File: config.mk
export PLATFORM = asap7
export DESIGN_NAME = cordic_denorm_pipe
export DESIGN_NICKNAME = d
export VERILOG_FILES = /design/src/rtl/cordic_pkg.sv /design/src/rtl/cordic_round_sat.sv /design/src/rtl/cordic_denorm_pipe.sv
export SDC_FILE = /design/constraint.sdc
export NUM_CORES = 1
export LEC_CHECK = 0
export BUFFER_PORTS_ARGS = -buffer_cell BUFx4_ASAP7_75t_R
export CAP_MARGIN = 20
export CORE_MARGIN = 0.5
export CORE_UTILIZATION = 64
export CORNER = BC
export CTS_BUF_LIST = BUFx16f_ASAP7_75t_R
export CTS_CLUSTER_DIAMETER = 10
export DETAILED_ROUTE_END_ITERATION = 6
export PLACE_DENSITY = 0.86
export SETUP_SLACK_MARGIN = 50.0
export SYNTH_ARGS = -nofsm -noshare
export SYNTH_HDL_FRONTEND = slang
export SYNTH_SLANG_ARGS = --single-unit
File: constraint.sdc
# times in ps, capacitances in fF
create_clock -name clk -period 1036 [get_ports clk]
set_input_delay 103.6 -clock clk [delete_from_list [all_inputs] [get_ports clk]]
set_output_delay 103.6 -clock clk [all_outputs]
set_load 0.5 [all_outputs]
File: src/rtl/cordic_pkg.sv
// cordic_pkg
//   Shared definitions for the CORDIC output path.
//   - IN_W_DEF / OUT_W_DEF / SHIFT_W_DEF : default operand, result and shift widths
//   - SHIFT_LEFT / SHIFT_RIGHT           : encodings of the type_shift input
//   - OUT_MAX / OUT_MIN                  : saturation limits at the default result width
package cordic_pkg;

  localparam int IN_W_DEF    = 40;
  localparam int OUT_W_DEF   = 32;
  localparam int SHIFT_W_DEF = 6;

  localparam logic SHIFT_LEFT  = 1'b0;
  localparam logic SHIFT_RIGHT = 1'b1;

  localparam logic [OUT_W_DEF-1:0] OUT_MAX = {1'b0, {(OUT_W_DEF-1){1'b1}}};
  localparam logic [OUT_W_DEF-1:0] OUT_MIN = {1'b1, {(OUT_W_DEF-1){1'b0}}};

endpackage

File: src/rtl/cordic_round_sat.sv
// cordic_round_sat
//   Combinational round-half-up and saturate of a shifted CORDIC value.
//   Ports:
//     shifted  in  IN_W+1  signed shifted value (guard bits in the low IN_W-OUT_W bits)
//     ovf      in  1       value already overflowed during the shift
//     ovf_neg  in  1       direction of that overflow (1 = toward -inf)
//     result   out OUT_W   rounded, saturated result
//     sat      out 1       result was clamped
//   IN_W - OUT_W must be at least 1 (there is always a rounding bit).
module cordic_round_sat
  import cordic_pkg::*;
#(
  parameter int IN_W  = IN_W_DEF,
  parameter int OUT_W = OUT_W_DEF
) (
  input  logic [IN_W:0]    shifted,
  input  logic             ovf,
  input  logic             ovf_neg,
  output logic [OUT_W-1:0] result,
  output logic             sat
);

  localparam int GUARD_W = IN_W - OUT_W;
  // One bit wider than the shifted value so the rounding carry is never lost.
  localparam int SUM_W   = IN_W + 2;
  localparam int Q_W     = SUM_W - GUARD_W;  // OUT_W + 2

  localparam logic [OUT_W-1:0] SAT_HI =
    (OUT_W == OUT_W_DEF) ? OUT_W'(OUT_MAX) : {1'b0, {(OUT_W-1){1'b1}}};
  localparam logic [OUT_W-1:0] SAT_LO =
    (OUT_W == OUT_W_DEF) ? OUT_W'(OUT_MIN) : {1'b1, {(OUT_W-1){1'b0}}};

  logic [SUM_W-1:0] sum;
  logic [Q_W-1:0]   q;
  logic             pos_over;
  logic             neg_over;

  always_comb begin
    sum = {shifted[IN_W], shifted} + (SUM_W'(1) << (GUARD_W - 1));
    q   = sum[SUM_W-1:GUARD_W];
    // q fits the output iff its top three bits are identical.
    pos_over = !q[Q_W-1] && (|q[Q_W-2:OUT_W-1]);
    neg_over =  q[Q_W-1] && !(&q[Q_W-2:OUT_W-1]);

    result = q[OUT_W-1:0];
    sat    = 1'b0;
    if (ovf) begin
      result = ovf_neg ? SAT_LO : SAT_HI;
      sat    = 1'b1;
    end else if (pos_over) begin
      result = SAT_HI;
      sat    = 1'b1;
    end else if (neg_over) begin
      result = SAT_LO;
      sat    = 1'b1;
    end
  end

endmodule

File: src/rtl/cordic_denorm_pipe.sv
// cordic_denorm_pipe
//   Two-stage denormalisation: S1 undoes the normalisation shift, S2 rounds
//   away the guard bits and saturates. Valid/ready on both sides, capacity 2.
//   Ports:
//     clk, rst        clock, asynchronous active-high reset
//     in_valid/ready  input handshake (in_ready depends combinationally on out_ready)
//     operand         signed IN_W input value
//     shift_amt       shift distance 0 .. 2^SHIFT_W-1
//     type_shift      SHIFT_LEFT or SHIFT_RIGHT (arithmetic)
//     out_valid/ready output handshake
//     denorm_operand  rounded, saturated OUT_W result
//     sat             result was clamped
module cordic_denorm_pipe
  import cordic_pkg::*;
#(
  parameter int IN_W    = IN_W_DEF,
  parameter int OUT_W   = OUT_W_DEF,
  parameter int SHIFT_W = SHIFT_W_DEF
) (
  input  logic               clk,
  input  logic               rst,
  input  logic               in_valid,
  output logic               in_ready,
  input  logic [IN_W-1:0]    operand,
  input  logic [SHIFT_W-1:0] shift_amt,
  input  logic               type_shift,
  output logic               out_valid,
  input  logic               out_ready,
  output logic [OUT_W-1:0]   denorm_operand,
  output logic               sat
);

  // Wide enough to hold any left-shifted operand without losing bits, so the
  // overflow check can look at everything above the IN_W+1 result window.
  localparam int EXT_W = IN_W + (1 << SHIFT_W);

  // ---------------- S1: shift ----------------
  logic [EXT_W-1:0] ext_op;
  logic [EXT_W-1:0] lsh;
  logic [IN_W:0]    rsh;
  logic [IN_W:0]    shift_res;
  logic             shift_ovf;

  logic             s1_valid_q, s1_valid_d;
  logic [IN_W:0]    s1_val_q,   s1_val_d;
  logic             s1_ovf_q,   s1_ovf_d;
  logic             s1_neg_q,   s1_neg_d;

  // ---------------- S2: round / saturate ----------------
  logic             s2_valid_q, s2_valid_d;
  logic [OUT_W-1:0] res_q,      res_d;
  logic             sat_q,      sat_d;
  logic [OUT_W-1:0] rs_result;
  logic             rs_sat;

  logic             s1_adv;
  logic             s2_adv;

  always_comb begin
    ext_op = {{(EXT_W-IN_W){operand[IN_W-1]}}, operand};
    lsh    = ext_op << shift_amt;
    rsh    = $signed({operand[IN_W-1], operand}) >>> shift_amt;

    shift_res = '0;
    shift_ovf = 1'b0;
    case (type_shift)
      SHIFT_LEFT: begin
        shift_res = lsh[IN_W:0];
        // Everything from bit IN_W upward must be a copy of the sign.
        shift_ovf = !((&lsh[EXT_W-1:IN_W]) || !(|lsh[EXT_W-1:IN_W]));
      end
      SHIFT_RIGHT: begin
        shift_res = rsh;
      end
      default: begin
        shift_res = '0;
      end
    endcase
  end

  cordic_round_sat #(
    .IN_W  (IN_W),
    .OUT_W (OUT_W)
  ) u_round_sat (
    .shifted (s1_val_q),
    .ovf     (s1_ovf_q),
    .ovf_neg (s1_neg_q),
    .result  (rs_result),
    .sat     (rs_sat)
  );

  always_comb begin
    s2_adv   = !s2_valid_q || out_ready;
    s1_adv   = !s1_valid_q || s2_adv;
    in_ready = s1_adv;

    s1_valid_d = s1_valid_q;
    s1_val_d   = s1_val_q;
    s1_ovf_d   = s1_ovf_q;
    s1_neg_d   = s1_neg_q;
    if (s1_adv) begin
      s1_valid_d = in_valid;
      if (in_valid) begin
        s1_val_d = shift_res;
        s1_ovf_d = shift_ovf;
        s1_neg_d = operand[IN_W-1];
      end
    end

    s2_valid_d = s2_valid_q;
    res_d      = res_q;
    sat_d      = sat_q;
    if (s2_adv) begin
      s2_valid_d = s1_valid_q;
      if (s1_valid_q) begin
        res_d = rs_result;
        sat_d = rs_sat;
      end
    end
  end

  always_ff @(posedge clk or posedge rst) begin
    if (rst) begin
      s1_valid_q <= 1'b0;
      s1_val_q   <= '0;
      s1_ovf_q   <= 1'b0;
      s1_neg_q   <= 1'b0;
      s2_valid_q <= 1'b0;
      res_q      <= '0;
      sat_q      <= 1'b0;
    end else begin
      s1_valid_q <= s1_valid_d;
      s1_val_q   <= s1_val_d;
      s1_ovf_q   <= s1_ovf_d;
      s1_neg_q   <= s1_neg_d;
      s2_valid_q <= s2_valid_d;
      res_q      <= res_d;
      sat_q      <= sat_d;
    end
  end

  assign out_valid      = s2_valid_q;
  assign denorm_operand = res_q;
  assign sat            = sat_q;

endmodule
==> flow_summary.toml <==
[cells_and_area]
final_cell_mix = "147 x OA211x2, 112 x NAND2x1, 111 x OR3x1"
nets = 1518
syn_to_final_growth_pct = 6.12
final_common_cell = "OA211x2"
final_util = 0.695
antenna_cells = 0
drive_above_1_share = 0.378
fillerInstances = 1291
stdcell_area_um2 = 173

[detailed_routing]
drc = 0
top_layer_used = "M7"
routed_via_density = 9.83
wirelength_um = 4820
wl_m2_um = 1340
wl_m4_um = 838
wire_per_inst_um = 3.04
drtPass1Iterations = 4
route.m3.wl_um = 2360
drt_iter0_drc = 568
vias = 15589
ant_nets = 0

[clock_tree]
postCtsSetupBuffers = 0
insertion_delay_ps = 39
cts.clk_slew.worst_paths_ps = 8
root_buffer = "BUFx16f"
tritoncts = "built"
numCtsBuffers = 9
cts_resized = 0
cts_htree_levels = 3
cts_max_path_buffers = 2
numClockSinks = 71
holdBufCountCts = 0

[timing]
tns_ps = 0
slew_headroom = 0.239
final_hold_viol_count = 0
slew_violations = 0
skew_ps = 4.95
fmax_ghz = 1.95
fin_crit_ps = 513
period_share = 0.496
tightest_slew_ps = 244
rsz0062_at_grt = "no"
setup-violations-final = 0
setup_ws_ps = 523

[synthesis]
syn_inst = 1418
synth_cell_types = 45
synth_area_per_cell_um2 = 0.115
synth_seq_cells = 71
async_flop_share = 1.00
yosysWarnings = 1
synth-main-ff-cell = "DFFASRHQNx1"
synth-seq-area-share = 0.165
netlist_area_um2 = 163

[setup_path]
critPathMaxStageDelay_ps = 99
cp_top_family = "simple AND/OR/NAND/NOR gates"
path_cells = "BUFx4 -> INVx1 -> NAND2x1 -> AOI211x1 -> OR5x1 -> OR5x1 -> OR4x1 -> OR4x1 -> AO32x1"
startpoint_type = "input pin"
endpoint_kind = "register"
cp.arrival_ps = 542
critPathMaxFanout = 60
path_class = "input pin to register"
critPathRequiredTime_ps = 1065
cp.buffers_inverters = 2
cp_slowest_cell = "NAND2x1"

[place]
dpl_cell_area_um2 = 169
dp_slack_ps = 500
gp_congestion = 0.709
place.port_buffers = 85
hpwl_um = 3720

[power]
power_per_cell_area_mw_per_mm2 = 3380
leakage_nw = 98.0
power.total_uw = 585
ir_worst_vdd_mv = 2.81

[floorplanning]
die-height_um = 17.0
ioPinCount = 86
start_util = 0.655
core-area_um2 = 249
die_w_um = 17.0
dieArea_um2 = 287
rows = 58

[status]
status = "finished, final reports clean"

[global_route]
grt_pass1_vias = 12865
grt_max_degree = 105
grtUsageTotal = 0.197
grt_pass1_wl_um = 7100
grt_overflow = 0

[job]
maxCapViolations = 0

[hold_path]
hold_class = "register to register"
## final cells by class
type / count / area, um^2 / share of cell area
multi-input cells: 1121 / 122 / 0.707
flip-flops and latches: 71 / 26.9 / 0.156
repair buffers: 92 / 9.58 / 0.0554
inverters: 101 / 4.45 / 0.0257
well taps: 116 / 3.38 / 0.0196
tie cells: 71 / 3.11 / 0.0180
clock buffers: 9 / 2.89 / 0.0167
clock inverters: 5 / 0.335 / 0.00194
## synth_stat cells (22+ instances only)
library cell / instances / share of area
OA211x2: 147 / 0.11
BUFx2: 112 / 0.050
NAND2x1: 112 / 0.060
OR3x1: 111 / 0.060
OA21x2: 107 / 0.067
INVx1: 100 / 0.027
AO21x1: 92 / 0.049
DFFASRHQNx1: 71 / 0.17
AND2x2: 62 / 0.033
AO221x1: 53 / 0.047
OR2x2: 53 / 0.028
OAI21x1: 50 / 0.036
AOI21x1: 47 / 0.034
AND3x1: 46 / 0.025
NOR2x1: 35 / 0.019
AO32x1: 26 / 0.019
OR4x1: 22 / 0.014
## final timing paths
path | endpoint | startpoint | slack [ps] | cells after the start
worst max-delay path | s1_ovf_q | shift_amt[4] | 523 | 9
worst min-delay path | sat | sat | 40 | 1
worst max register to register | denorm_operand[1] | s1_val_q[8] | 628 | 10
worst min register to register | sat | sat | 40 | 1
max in group asynchronous | s1_val_q[8] | rst | 873 | 2
min in group asynchronous | denorm_operand[22] | rst | 123 | 2
## where the power goes
group          switching, mW  internal [mW]
registers             0.0193          0.128
logic                  0.156          0.156
clock network         0.0449         0.0806
total                  0.220          0.364
## flip-flops by register name (all words and copies together), names as in the netlist
signal          flops
s1_val_q           34
denorm_operand     32
out_valid           1
s1_neg_q            1
s1_ovf_q            1
s1_valid_q          1
sat                 1
## cells by family (layout without fill, tap and decap cells)
group,count (synthesis),after routing,share of synthesized area
AOI/OAI and AO/OA,624,624,0.464
DFF,71,71,0.165
buffers and inverters,225,207,0.0842
other,1,71,0.000269
and+or+nand+nor,478,478,0.268
xor gates and xnor gates,19,19,0.0187
## metrics by stage
step                      std cells  hold WS, ps
after floorplan                1488         38.1
after global placement         1570         39.4
after detailed placement       1571         39.7
after CTS                      1585         39.9
after global routing           1586         40.9
final                          1586         40.2
## routing by layer
metal	vias to the layer above	global-route usage
M7	-	0.0122
M6	10	0.00247
M5	20	0.0589
M4	237	0.0449
M3	1886	0.398
M2	8010	0.451
M1	5426	-
Note: power is estimated with default switching activity, not from simulation.
